### src/rtl/fa_sync_event_gen_pkg.sv
`default_nettype none
// ==========================================================================
// fa_sync_event_gen_pkg : shared FA/heartbeat timing constants and types
// Revision: 1.0
// ==========================================================================
package fa_sync_event_gen_pkg;

    localparam int unsigned SYS_CLK_HZ               = 124_640_000;
    localparam int unsigned FA_DIVISOR_DEFAULT       = 12464;
    localparam int unsigned HEARTBEAT_DIVIDE_DEFAULT = 10000;

    // Shared with the EVR-side decoder, so both ends agree on the marker code.
    localparam logic [7:0]  EVCODE_HEARTBEAT         = 8'h7A;

    typedef enum logic [1:0] {
        ST_IDLE    = 2'd0,
        ST_SEND_HB = 2'd1,
        ST_SEND_SW = 2'd2
    } ev_state_t;

    function automatic int cnt_width(input int unsigned n);
        return (n <= 2) ? 1 : $clog2(n);
    endfunction

endpackage
`default_nettype wire

### src/rtl/fa_sync_event_gen_pps_edge_sync.sv
`default_nettype none
// ==========================================================================
// pps_edge_sync : multi-flop synchroniser for PPS plus rising-edge pulse
// Revision: 1.0
// ==========================================================================
module pps_edge_sync #(
    parameter int unsigned STAGES = 2
) (
    input  logic clk,
    input  logic rst_n,
    input  logic pps_async,
    output logic pps_rise
);

    // chain[STAGES-1] is the last synchroniser flop, chain[STAGES] its previous value.
    logic [STAGES:0] chain;

    always_ff @(posedge clk or negedge rst_n) begin
        if (!rst_n) begin
            chain <= '0;
        end else begin
            chain <= {chain[STAGES-1:0], pps_async};
        end
    end

    assign pps_rise = chain[STAGES-1] & ~chain[STAGES];

endmodule
`default_nettype wire

### src/rtl/fa_sync_event_gen.sv
`default_nettype none
// ==========================================================================
// fa_sync_event_gen : FA period / heartbeat event source with PPS alignment
//                     and software event merge onto a valid/ready byte link
// Revision: 1.0
// ==========================================================================
module fa_sync_event_gen #(
    parameter int unsigned FA_DIVISOR       = fa_sync_event_gen_pkg::FA_DIVISOR_DEFAULT,
    parameter int unsigned HEARTBEAT_DIVIDE = fa_sync_event_gen_pkg::HEARTBEAT_DIVIDE_DEFAULT,
    parameter logic [7:0]  EVCODE_HEARTBEAT = fa_sync_event_gen_pkg::EVCODE_HEARTBEAT,
    parameter int unsigned PPS_SYNC_STAGES  = 2
) (
    input  logic       clk,
    input  logic       rst_n,
    input  logic       enable,
    input  logic       ppsAlignEnable,
    input  logic       ppsIn,
    input  logic       swEventValid,
    input  logic [7:0] swEventCode,
    output logic       swEventReady,
    output logic [7:0] evCode,
    output logic       evValid,
    input  logic       evReady,
    output logic       faTick,
    output logic       heartbeatTick,
    output logic       ppsAligned,
    output logic       overrun,
    input  logic       overrunClear
);
    import fa_sync_event_gen_pkg::*;

    localparam int FA_W = cnt_width(FA_DIVISOR);
    localparam int HB_W = cnt_width(HEARTBEAT_DIVIDE);
    localparam logic [FA_W-1:0] FA_RELOAD = FA_W'(FA_DIVISOR - 1);
    localparam logic [HB_W-1:0] HB_RELOAD = HB_W'(HEARTBEAT_DIVIDE - 1);

    logic [FA_W-1:0] fa_count;
    logic [HB_W-1:0] hb_count;
    logic            fa_tick;
    logic            hb_tick;
    logic            pps_aligned;
    logic            pps_rise;

    logic            fa_term;
    logic            hb_term;
    logic            align_now;
    logic            hb_fire;

    ev_state_t       state;
    ev_state_t       state_nxt;
    logic [7:0]      code_q;
    logic [7:0]      code_nxt;
    logic            hb_pending;
    logic            hb_pending_nxt;
    logic            overrun_q;
    logic            overrun_nxt;
    logic            hb_take;
    logic            hb_busy;
    logic            sw_ready;

    pps_edge_sync #(
        .STAGES    (PPS_SYNC_STAGES)
    ) u_pps_edge_sync (
        .clk       (clk),
        .rst_n     (rst_n),
        .pps_async (ppsIn),
        .pps_rise  (pps_rise)
    );

    assign fa_term   = (fa_count == '0);
    assign hb_term   = (hb_count == '0);
    assign align_now = enable && pps_rise && ppsAlignEnable;
    // An alignment edge on the natural terminal count still fires only once.
    assign hb_fire   = align_now || (enable && fa_term && hb_term);

    always_ff @(posedge clk or negedge rst_n) begin
        if (!rst_n) begin
            fa_count    <= FA_RELOAD;
            hb_count    <= HB_RELOAD;
            fa_tick     <= 1'b0;
            hb_tick     <= 1'b0;
            pps_aligned <= 1'b0;
        end else begin
            fa_tick <= 1'b0;
            hb_tick <= hb_fire;
            if (pps_rise) begin
                pps_aligned <= fa_term && hb_term;
            end
            if (!enable) begin
                fa_count <= FA_RELOAD;
                hb_count <= HB_RELOAD;
            end else if (align_now) begin
                // A realign starts a fresh FA period, so it is an FA boundary too.
                fa_count <= FA_RELOAD;
                hb_count <= HB_RELOAD;
                fa_tick  <= 1'b1;
            end else if (fa_term) begin
                fa_count <= FA_RELOAD;
                fa_tick  <= 1'b1;
                hb_count <= hb_term ? HB_RELOAD : hb_count - 1'b1;
            end else begin
                fa_count <= fa_count - 1'b1;
            end
        end
    end

    // A heartbeat is still outstanding while queued or being offered but not yet taken.
    assign hb_busy = hb_pending || ((state == ST_SEND_HB) && !evReady);

    always_comb begin
        state_nxt = state;
        code_nxt  = code_q;
        sw_ready  = 1'b0;
        hb_take   = 1'b0;
        case (state)
            ST_IDLE: begin
                if (hb_pending) begin
                    state_nxt = ST_SEND_HB;
                    code_nxt  = EVCODE_HEARTBEAT;
                    hb_take   = 1'b1;
                end else if (swEventValid) begin
                    sw_ready = 1'b1;
                    if (swEventCode != 8'h00) begin
                        state_nxt = ST_SEND_SW;
                        code_nxt  = swEventCode;
                    end
                end
            end
            ST_SEND_HB, ST_SEND_SW: begin
                if (evReady) begin
                    state_nxt = ST_IDLE;
                    code_nxt  = 8'h00;
                end
            end
            default: begin
                state_nxt = ST_IDLE;
                code_nxt  = 8'h00;
            end
        endcase
    end

    always_comb begin
        hb_pending_nxt = hb_pending;
        overrun_nxt    = overrun_q;
        if (hb_fire && !hb_busy) begin
            hb_pending_nxt = 1'b1;
        end else if (hb_take) begin
            hb_pending_nxt = 1'b0;
        end
        if (hb_fire && hb_busy) begin
            overrun_nxt = 1'b1;
        end else if (overrunClear) begin
            overrun_nxt = 1'b0;
        end
    end

    always_ff @(posedge clk or negedge rst_n) begin
        if (!rst_n) begin
            state      <= ST_IDLE;
            code_q     <= 8'h00;
            hb_pending <= 1'b0;
            overrun_q  <= 1'b0;
        end else begin
            state      <= state_nxt;
            code_q     <= code_nxt;
            hb_pending <= hb_pending_nxt;
            overrun_q  <= overrun_nxt;
        end
    end

    assign swEventReady  = sw_ready;
    assign evValid       = (state != ST_IDLE);
    assign evCode        = code_q;
    assign faTick        = fa_tick;
    assign heartbeatTick = hb_tick;
    assign ppsAligned    = pps_aligned;
    assign overrun       = overrun_q;

endmodule
`default_nettype wire

### config.mk
export PLATFORM = ihp-sg13g2
export DESIGN_NAME = fa_sync_event_gen
export DESIGN_NICKNAME = d
export VERILOG_FILES = /design/src/rtl/fa_sync_event_gen_pkg.sv /design/src/rtl/fa_sync_event_gen_pps_edge_sync.sv /design/src/rtl/fa_sync_event_gen.sv
export SDC_FILE = /design/constraint.sdc
export NUM_CORES = 1
export LEC_CHECK = 0
export BUFFER_PORTS_ARGS = -buffer_cell sg13g2_buf_2
export CAP_MARGIN = 5
export CORE_MARGIN = 30
export CORE_UTILIZATION = 63
export CTS_BUF_LIST = sg13g2_buf_4 sg13g2_buf_8
export DETAILED_ROUTE_END_ITERATION = 6
export GPL_ROUTABILITY_DRIVEN = 0
export GPL_TIMING_DRIVEN = 0
export PLACE_DENSITY = 0.95
export SYNTH_ARGS = -nofsm -noshare
export SYNTH_HDL_FRONTEND = slang
export SYNTH_SLANG_ARGS = --single-unit
### constraint.sdc
create_clock -name clk -period 2.6 [get_ports clk]
set_clock_uncertainty 0.1 [all_clocks]
set_input_delay 0.13 -clock clk [delete_from_list [all_inputs] [get_ports clk]]
set_output_delay 0.13 -clock clk [all_outputs]
set_load 0.1 [all_outputs]
==> out/results.txt, run 1 <==
Net Count, Synth: 236
Metal2 Use GR: 0.133
gr ovfl total: 0
CP max stage cell: dfrbpq_1
top-count cell post-synth: dfrbpq_1
First DRT Iteration DRCs: 103
Setup WS pre-CTS: 1040 ps
Post-synth top cells: 46 x dfrbpq_1, 35 x nor2_1, 15 x o21ai_1
CP Capture Type: flop
CTS tree: built
CTS max path bufs: 2
status: finished clean
number of global-route vias before repair: 1771
initial antenna violation count: 0
area leader, netlist: dfrbpq_1
clock slew at reported path FFs: 40 ps
Metal4 Use GR: 0
Power Internal: 1.32 mW
Synth cell types: 27
Sequential cell area: 0.00225 mm^2
global-route wire length before repair: 10900 um
Total Neg Setup Slack: 0 ps
Total GRT Usage: 0.0493
max-fanout violation count: 0
clock network fraction of total power: 0.147
WL final: 6830 um
crit start category: flop
via count of the routed design: 1689
Crit path arrival time: 1620 ps
I/O pins: 30
most frequent CP cell: buf_1
Die H: 140 um
n_diodes: 0
area of the mapped netlist: 0.00398 mm^2
routed vias/inst: 6.03
Yosys top cell area share: 0.566
Gate power share: 0.268
Req. time, crit path: 2580 ps
Synth-to-Final Area Change: 15.4%
Post-CTS Resized: 0
busiest grt layer: Metal2
Synth warnings: 1
share of cells above drive strength 1: 0.150
Switching Share: 0.289
Metal3 GRT Util: 0.0708
register area share after synthesis: 0.566
die width: 140 um
Fin. Hold Viols: 0
drt drc: 0
worst path cell trace: or2_1 > buf_1 > nor2_1 > a22oi_1 > buf_1 > buf_1 > nand3_1 > o21ai_1
CTS sink cnt: 46
cells after synthesis: 220
RSZ-0062 raised after global routing: no
Port Buffers: 29
#FFs+latches synth: 46
fin worst setup slack: 961 ps
die area: 0.0195 mm^2
Slew Viols, Final: 0
Fill cells: 255
worst vdd ir: 5.01 mV
CTS HTree Levels: 3
sequential power share: 0.585
Tcrit/Tclk final: 0.630
Initial Util: 0.665
leak pwr: 115 nW
cts bufs inserted: 9
Synth Flop Type: dfrbpq_1
syn avg cell area: 18.1 um^2
Power Density: 405 mW/mm^2
total power: 1.86 mW
worst min path class: in2reg
hpwl dp: 5100 um
Max Fclk: 610 MHz
Core ar.: 0.00599 mm^2
pin count of the biggest net entering global routing: 9
P_sw: 0.537 mW
Nets: 296
Crit Path Class: reg2reg
First-pass DRT Iterations: 4
tap cells: 0
Slew HR: 0.878
CTS root buf: buf_4
Finish-stage setup viols: 0
CP Max Fanout: 8
Clock Latency Late Sink: 230 ps
Max Cap Viol: 0
Final ANT Viol Nets: 0
multi-input logic area: 0.00163 mm^2
DR WL/cell: 24.4 um
FP Rows: 20
fin crit period: 1640 ps
worst stage delay on the critical path: 260 ps
top cells by area, synth: dfrbpq_1 57%, nor2_1 6.4%, xor2_1 4.0%, mux2_1 3.6%, o21ai_1 3.4%
slew at the pin closest to its max-slew limit: 305 ps
[through the flow]
step	std cells	util	hold slack, ps	area (um^2)
global placement	249	0.709	84.7	4250
detailed placement	262	0.725	87.9	4340
global route	280	0.768	23.2	4600
CTS	280	0.768	13.3	4600
floorplan	220	-	62.2	3980
finish	280	0.768	25.4	4600
[sequential cells by signal, indices dropped and copies added, names as in the netlist]
signal and flops:
fa_count 14, ppsAligned 1, overrun 1, hb_pending 1, faTick 1, evCode 8, hb_count 14, u_pps_edge_sync.chain 3
state 2, heartbeatTick 1
[power groups by stage]
stage | registers (mW) | clock network (mW) | logic, mW
floorplan | 1.26 | 0 | 0.207
global placement | 1.10 | 0 | 0.474
detailed placement | 1.10 | 0 | 0.487
CTS | 1.09 | 0.282 | 0.498
global route | 1.09 | 0.306 | 0.526
finish | 1.09 | 0.274 | 0.499
[worst max-delay path: cells and delay by family, from the launching register on]
| family | cells | cell delay (ps) |
|---|---|---|
| AO/OA/AOI/OAI | 2 | 250 |
| buffers and inverters | 3 | 490 |
| flip-flops | 1 | 260 |
| AND/OR/NAND/NOR | 3 | 390 |
[worst paths after layout]
path                                     startpoint                        to  slack, ps  depth (start not counted)
hold reg to reg            u_pps_edge_sync.chain[0]  u_pps_edge_sync.chain[1]        100                          0
hold / removal                       ppsAlignEnable                    faTick         30                          3
max in group asynchronous                     rst_n                 evCode[6]       1980                          3
min in group asynchronous                     rst_n               fa_count[9]        100                          2
setup reg to reg                           state[0]                 evCode[7]        960                          8
setup / recovery                           state[0]                 evCode[7]        960                          8
[what timing repair did]
| action | 4_1_cts | 5_1_grt |
|---|---|---|
| setup buffers | 0 | 0 |
| endpoints found under the hold margin | 7 | 0 |
| hold buffers | 7 | 0 |
| endpoints found under the setup margin | 0 | 0 |
[kinds of logic after synthesis]
| group | share of synthesized area |
|---|---|
| AO/OA/AOI/OAI | 0.0569 |
| XOR/XNOR | 0.0656 |
| buffers and inverters | 0.0250 |
| flip-flops | 0.566 |
| multiplexers | 0.0364 |
| AND/OR/NAND/NOR | 0.250 |
[metal layers]
| metal | vias to the layer above | share of wire | routed length (um) |
|---|---|---|---|
| Metal1 | 900 | - | - |
| Metal2 | 762 | 0.59 | 4030 |
| Metal3 | 27 | 0.39 | 2670 |
| Metal4 | 0 | 0.019 | 131 |
| Metal5 | - | 0 | 0 |
[cell usage in the layout, fill, tap and decap left out, types with 8 or more instances in the layout]
cell type	synthesis	routed
dfrbpq_1	46	46
nor2_1	35	35
buf_2	0	29
buf_1	7	20
o21ai_1	15	15
nand3_1	12	12
and2_1	12	12
xor2_1	11	11
inv_1	9	11
nand2_1	9	9
buf_4	0	9
mux2_1	8	8
[area by class of cell]
| class | instances | area share |
|---|---|---|
| multi-input cells | 158 | 0.355 |
| clock inverters | 2 | 0.00237 |
| clock buffers | 9 | 0.0284 |
| plain buffers | 7 | 0.0110 |
| flip-flops and latches | 46 | 0.490 |
| repair buffers | 49 | 0.103 |
| inverters | 9 | 0.0107 |
Note: power is estimated with default switching activity, not from simulation.
==> inputs of run 2 (changes only) <==
--- a/config.mk
+++ b/config.mk
@@ -8,12 +8,12 @@
 export BUFFER_PORTS_ARGS = -buffer_cell sg13g2_buf_2
 export CAP_MARGIN = 5
 export CORE_MARGIN = 30
-export CORE_UTILIZATION = 63
+export CORE_UTILIZATION = 58
 export CTS_BUF_LIST = sg13g2_buf_4 sg13g2_buf_8
 export DETAILED_ROUTE_END_ITERATION = 6
 export GPL_ROUTABILITY_DRIVEN = 0
 export GPL_TIMING_DRIVEN = 0
-export PLACE_DENSITY = 0.95
+export PLACE_DENSITY = 0.9
 export SYNTH_ARGS = -nofsm -noshare
 export SYNTH_HDL_FRONTEND = slang
 export SYNTH_SLANG_ARGS = --single-unit
==> constraint.sdc (replaced) <==
create_clock -name clk -period 1.7 [get_ports clk]
set_clock_uncertainty 0.1 [all_clocks]
set_input_delay 0.085 -clock clk [delete_from_list [all_inputs] [get_ports clk]]
set_output_delay 0.085 -clock clk [all_outputs]
set_load 0.1 [all_outputs]
==> out/results.txt, run 2 (synthesized netlist as in run 1, its figures left out) <==
status: finished clean
initial antenna violation count: 0 (unchanged)
Hold Path Origin: swEventCode[4]
commonest cells after routing, fill and taps aside: 46 x dfrbpq_1, 35 x nor2_1, 31 x buf_2
leading cell type in the layout, fill and taps excluded: dfrbpq_1
Crit Path Class: reg2reg
Power Internal: 2.03 mW (+53%)
number of global-route vias before repair: 1744 (-1.5%)
total power: 2.85 mW (+53%)
Slew HR: 0.897 (+0.0186)
FF-to-FF Start: fa_count[2]
slew at the pin closest to its max-slew limit: 259 ps (-46.5 ps)
Finish-stage setup viols: 0 (unchanged)
share of cells above drive strength 1: 0.155 (+0.00548)
Port Buffers: 29 (unchanged)
Slew Viols, Final: 0 (unchanged)
I/O pins: 30 (unchanged)
placed insts: 262 (unchanged)
Synth-to-Final Area Change: 16.3%
tap cells: 0 (unchanged)
max-fanout violation count: 0 (unchanged)
worst stage delay on the critical path: 250 ps (about the same)
Max Fclk: 627 MHz (+2.8%)
cts bufs inserted: 9 (unchanged)
Post-DP Area: 0.00434 mm^2 (unchanged)
hpwl dp: 5350 um (+4.9%)
Core ar.: 0.00655 mm^2 (+9.5%)
global-route wire length before repair: 11000 um (+1.4%)
Worst setup startpoint: fa_count[2]
Req. time, crit path: 1690 ps (-890 ps)
CTS root buf: buf_4
worst path cell trace: nand4_1 > nor4_2 > buf_1 > nand2_2 > or4_1 > a21oi_1
die width: 143 um (+2.4%)
worst vdd ir: 4.99 mV (-0.43%)
Sequential cell area: 0.00225 mm^2 (unchanged)
Total Neg Setup Slack: 0 ps (unchanged)
Tcrit/Tclk final: 0.938 (+0.307)
fin crit period: 1590 ps (-44.9 ps)
Initial Util: 0.608 (-0.0575)
clock network fraction of total power: 0.150 (+0.003)
RSZ-0062 raised after global routing: no
Switching Share: 0.288 (-0.000368)
First DRT Iteration DRCs: 94 (-8.7%)
Fill cells: 297 (+16%)
CP max stage cell: nand4_1
FP Rows: 21 (+5.0%)
First-pass DRT Iterations: 4 (unchanged)
WL final: 7000 um (+2.5%)
die area: 0.0204 mm^2 (+4.9%)
CP Capture Type: flop
CTS tree: built
clock slew at reported path FFs: 50 ps (about the same)
sequential power share: 0.584 (about the same)
routed vias/inst: 6.07 (+0.64%)
P_sw: 0.822 mW (+53%)
Clock Latency Late Sink: 230 ps (about the same)
Final ANT Viol Nets: 0 (unchanged)
Nets: 299 (+1.0%)
CTS max path bufs: 2 (unchanged)
Buf+Inv Stages, Crit Path: 1 (-2)
multi-input logic area: 0.00163 mm^2 (unchanged)
crit start category: flop
Die H: 143 um (+2.4%)
leak pwr: 148 nW (+29%)
CTS HTree Levels: 3 (unchanged)
Crit path arrival time: 1590 ps (-30 ps)
n_diodes: 0 (unchanged)
cell family with most CP delay: simple AND/OR/NAND/NOR gates
Power Density: 616 mW/mm^2 (+52%)
Post-Layout Cell Count: 283 (+1.1%)
Total GRT Usage: 0.0489 (-0.000336)
drt drc: 0 (unchanged)
CTS sink cnt: 46 (unchanged)
Gate power share: 0.266 (-0.002)
DR WL/cell: 24.7 um (+1.4%)
pin count of the biggest net entering global routing: 9 (unchanged)
Fin. Hold Viols: 0 (unchanged)
gr ovfl total: 0 (unchanged)
CP Max Fanout: 8 (unchanged)
Design Area, Final: 0.00463 mm^2 (+0.75%)
Max Cap Viol: 0 (unchanged)
via count of the routed design: 1718 (+1.7%)
worst min path class: in2reg
-- run 2: repair_timing --
item                                   in CTS  in global routing
setup endpoints to repair                   0                  6
endpoints found under the hold margin       8                  0
hold buffers                                8                  0
setup buffers                               0                  2
resized for setup                           0                  1
-- run 2: metal layers --
| metal | wire (um) | vias up | global-route usage |
|---|---|---|---|
| Metal4 | 188 | 0 | 0 |
| Metal5 | 0 | - | 0 |
| Metal3 | 2730 | 22 | 0.0719 |
| Metal1 | - | 908 | - |
| Metal2 | 4080 | 788 | 0.130 |
-- run 2: stage by stage --
stage	hold WS (ps)	utilization	setup slack, ps
2_1_floorplan	17.2	-	27.5
3_3_place_gp	77.0	0.648	125
3_5_place_dp	76.4	0.663	134
4_1_cts	41.7	0.704	117
5_1_grt	34.0	0.707	3.72
6_report	48.1	0.707	106
-- run 2: power groups by stage --
stage / clock, mW / sequential, mW / combinational (mW)
CTS: 0.438 / 1.67 / 0.762
detailed placement: 0 / 1.68 / 0.750
global route: 0.472 / 1.67 / 0.803
global placement: 0 / 1.68 / 0.722
finish: 0.428 / 1.67 / 0.759
floorplan: 0 / 1.93 / 0.317
-- run 2: final timing paths --
path | endpoint | slack (ps) | cells after the start
min | evCode[4] | 50 | 4
max | hb_count[11] | 110 | 6
min in group asynchronous | state[1] | 110 | 2
min reg2reg | u_pps_edge_sync.chain[1] | 100 | 0
max in group asynchronous | fa_count[0] | 1090 | 3
max reg2reg | hb_count[11] | 110 | 6
-- run 2: worst min-delay path: cells and delay by family --
family,cells,cell delay (ps)
buf+inv,1,60
mux,1,110
simple gates,2,90
-- run 2: cell type report --
type	count	share of cell area
plain buffers	7	0.0110
multi-input cells	158	0.352
repair buffers	52	0.109
clock inverters	2	0.00235
clock buffers	9	0.0282
inverters	9	0.0106
flip-flops and latches	46	0.486
==> inputs of run 3 (changes only) <==
--- a/config.mk
+++ b/config.mk
@@ -8,12 +8,12 @@
 export BUFFER_PORTS_ARGS = -buffer_cell sg13g2_buf_2
 export CAP_MARGIN = 5
 export CORE_MARGIN = 30
-export CORE_UTILIZATION = 58
-export CTS_BUF_LIST = sg13g2_buf_4 sg13g2_buf_8
+export CORE_UTILIZATION = 57
+export CTS_BUF_LIST = sg13g2_buf_16
 export DETAILED_ROUTE_END_ITERATION = 6
 export GPL_ROUTABILITY_DRIVEN = 0
 export GPL_TIMING_DRIVEN = 0
-export PLACE_DENSITY = 0.9
+export PLACE_DENSITY = 0.89
 export SYNTH_ARGS = -nofsm -noshare
 export SYNTH_HDL_FRONTEND = slang
 export SYNTH_SLANG_ARGS = --single-unit
==> out/results.txt, run 3 (synthesized netlist as in run 1, its figures left out) <==
status: finished clean
gr ovfl total: 0 (unchanged)
Req. time, crit path: 1630 ps (-60 ps)
CTS root buf: buf_16
Synth-to-Final Area Change: 21.6%
fin crit period: 1560 ps (-30.2 ps)
fin worst setup slack: 136 ps (+30.2 ps)
Gate power share: 0.218 (-0.048)
leak pwr: 162 nW (+9.6%)
number of global-route vias before repair: 1770 (+1.5%)
Slew HR: 0.875 (-0.0217)
Tcrit/Tclk final: 0.920 (-0.0177)
First-pass DRT Iterations: 4 (unchanged)
worst min path class: in2reg
Switching Share: 0.262 (-0.0265)
P_sw: 0.926 mW (+13%)
Crit Path Class: reg2reg
worst vdd ir: 4.57 mV (-8.3%)
CTS max path bufs: 2 (unchanged)
max-fanout violation count: 0 (unchanged)
via count of the routed design: 1731 (+0.76%)
Clock Latency Late Sink: 160 ps (-70 ps)
slew at the pin closest to its max-slew limit: 313 ps (+54.5 ps)
CP Max Fanout: 8 (unchanged)
n_diodes: 0 (unchanged)
Fin. Hold Viols: 0 (unchanged)
Setup WS pre-CTS: 131 ps (-2.92 ps)
tap cells: 0 (unchanged)
Total Neg Setup Slack: 0 ps (unchanged)
drt drc: 0 (unchanged)
Total GRT Usage: 0.0500 (+0.00109)
initial antenna violation count: 0 (unchanged)
die width: 144 um (+0.50%)
Nets: 295 (-1.3%)
die area: 0.0206 mm^2 (+1.0%)
Max Fclk: 639 MHz (+1.9%)
Power Internal: 2.61 mW (+29%)
First DRT Iteration DRCs: 113 (+20%)
global-route wire length before repair: 11200 um (+2.0%)
DR WL/cell: 25.9 um (+4.8%)
sequential power share: 0.474 (-0.110)
FP Rows: 22 (+4.8%)
Port Buffers: 29 (unchanged)
Die H: 144 um (+0.50%)
Fill cells: 310 (+4.4%)
crit start category: flop
Initial Util: 0.577 (-0.0310)
Crit path arrival time: 1490 ps (-100 ps)
Core ar.: 0.00691 mm^2 (+5.4%)
commonest cells after routing, fill and taps aside: 46 x dfrbpq_1, 35 x nor2_1, 31 x buf_2
CTS HTree Levels: 3 (unchanged)
Slew Viols, Final: 0 (unchanged)
I/O pins: 30 (unchanged)
clock network fraction of total power: 0.308 (+0.158)
CTS sink cnt: 46 (unchanged)
cts bufs inserted: 9 (unchanged)
pin count of the biggest net entering global routing: 9 (unchanged)
leading cell type in the layout, fill and taps excluded: dfrbpq_1
Finish-stage setup viols: 0 (unchanged)
clock slew at reported path FFs: 20 ps (-30 ps)
routed vias/inst: 6.20 (+2.2%)
hpwl dp: 5400 um (+1.1%)
Power Density: 730 mW/mm^2 (+19%)
Max Cap Viol: 0 (unchanged)
Final ANT Viol Nets: 0 (unchanged)
CP Capture Type: flop
WL final: 7230 um (+3.3%)
RSZ-0062 raised after global routing: no
CTS tree: built
share of cells above drive strength 1: 0.158 (+0.00223)
[run 3: cell count changes in the layout (fill, tap and decap cells not counted)]
cell	delta
buf_4	-9
dlygate4sd3_1	-4
buf_16	+9
[run 3: layout make-up]
cell class / instances / area, um^2 / area share
sequential: 46 / 2250 / 0.465
clock inverter: 2 / 10.9 / 0.00225
clock buffer: 9 / 408 / 0.0843
multi-input combinational: 158 / 1630 / 0.337
inverter: 9 / 49.0 / 0.0101
timing repair buffer: 48 / 441 / 0.0910
buffer: 7 / 50.8 / 0.0105
[run 3: worst paths after layout]
check | to | startpoint | slack [ps] | cells after the start
setup / recovery | hb_count[11] | fa_count[2] | 140 | 7
hold / removal | faTick | enable | 10 | 3
setup reg to reg | hb_count[11] | fa_count[2] | 140 | 7
hold reg to reg | u_pps_edge_sync.chain[1] | u_pps_edge_sync.chain[0] | 110 | 0
max in group asynchronous | fa_count[12] | rst_n | 940 | 3
min in group asynchronous | hb_count[7] | rst_n | 160 | 2
[run 3: timing repair]
action	in CTS	in global routing
setup buffers	0	3
hold buffers	4	0
hold endpoints to repair	4	0
setup endpoints to repair	0	7
gates resized for setup	0	1
[run 3: worst max-delay path, cell delays in order (launching register included)]
cell and delay [ps]:
dfrbpq_1 210, nand4_1 120, buf_2 110, nor4_2 200, buf_1 220, nand2_2 170
or4_1 210, a21oi_1 80
[run 3: metrics by stage]
stage               instance area [um^2]  utilization  instances  hold slack [ps]  power, mW
finish                              4840        0.702        279             14.2       3.54
global route                        4840        0.702        279             9.65       3.64
floorplan                           3980            -        220             17.2       2.25
detailed placement                  4330        0.628        261             76.9       2.44
global placement                    4250        0.615        249             76.6       2.40
CTS                                 4820        0.698        276             3.12       3.53
[run 3: per-layer routing]
metal | track usage | wire, um | part of all wire | vias to the layer above
Metal1 | - | - | - | 899
Metal2 | 0.142 | 4370 | 0.60 | 806
Metal3 | 0.0674 | 2710 | 0.37 | 26
Metal4 | 0 | 157 | 0.022 | 0
Metal5 | 0 | 0 | 0 | -
[run 3: power by group through the flow]
stage          Combinational, mW  Clock (mW)  Sequential, mW
2_1_floorplan              0.317           0            1.93
5_1_grt                    0.817        1.14            1.69
4_1_cts                    0.763        1.10            1.67
6_report                   0.771        1.09            1.68
3_3_place_gp               0.722           0            1.68
3_5_place_dp               0.754           0            1.68
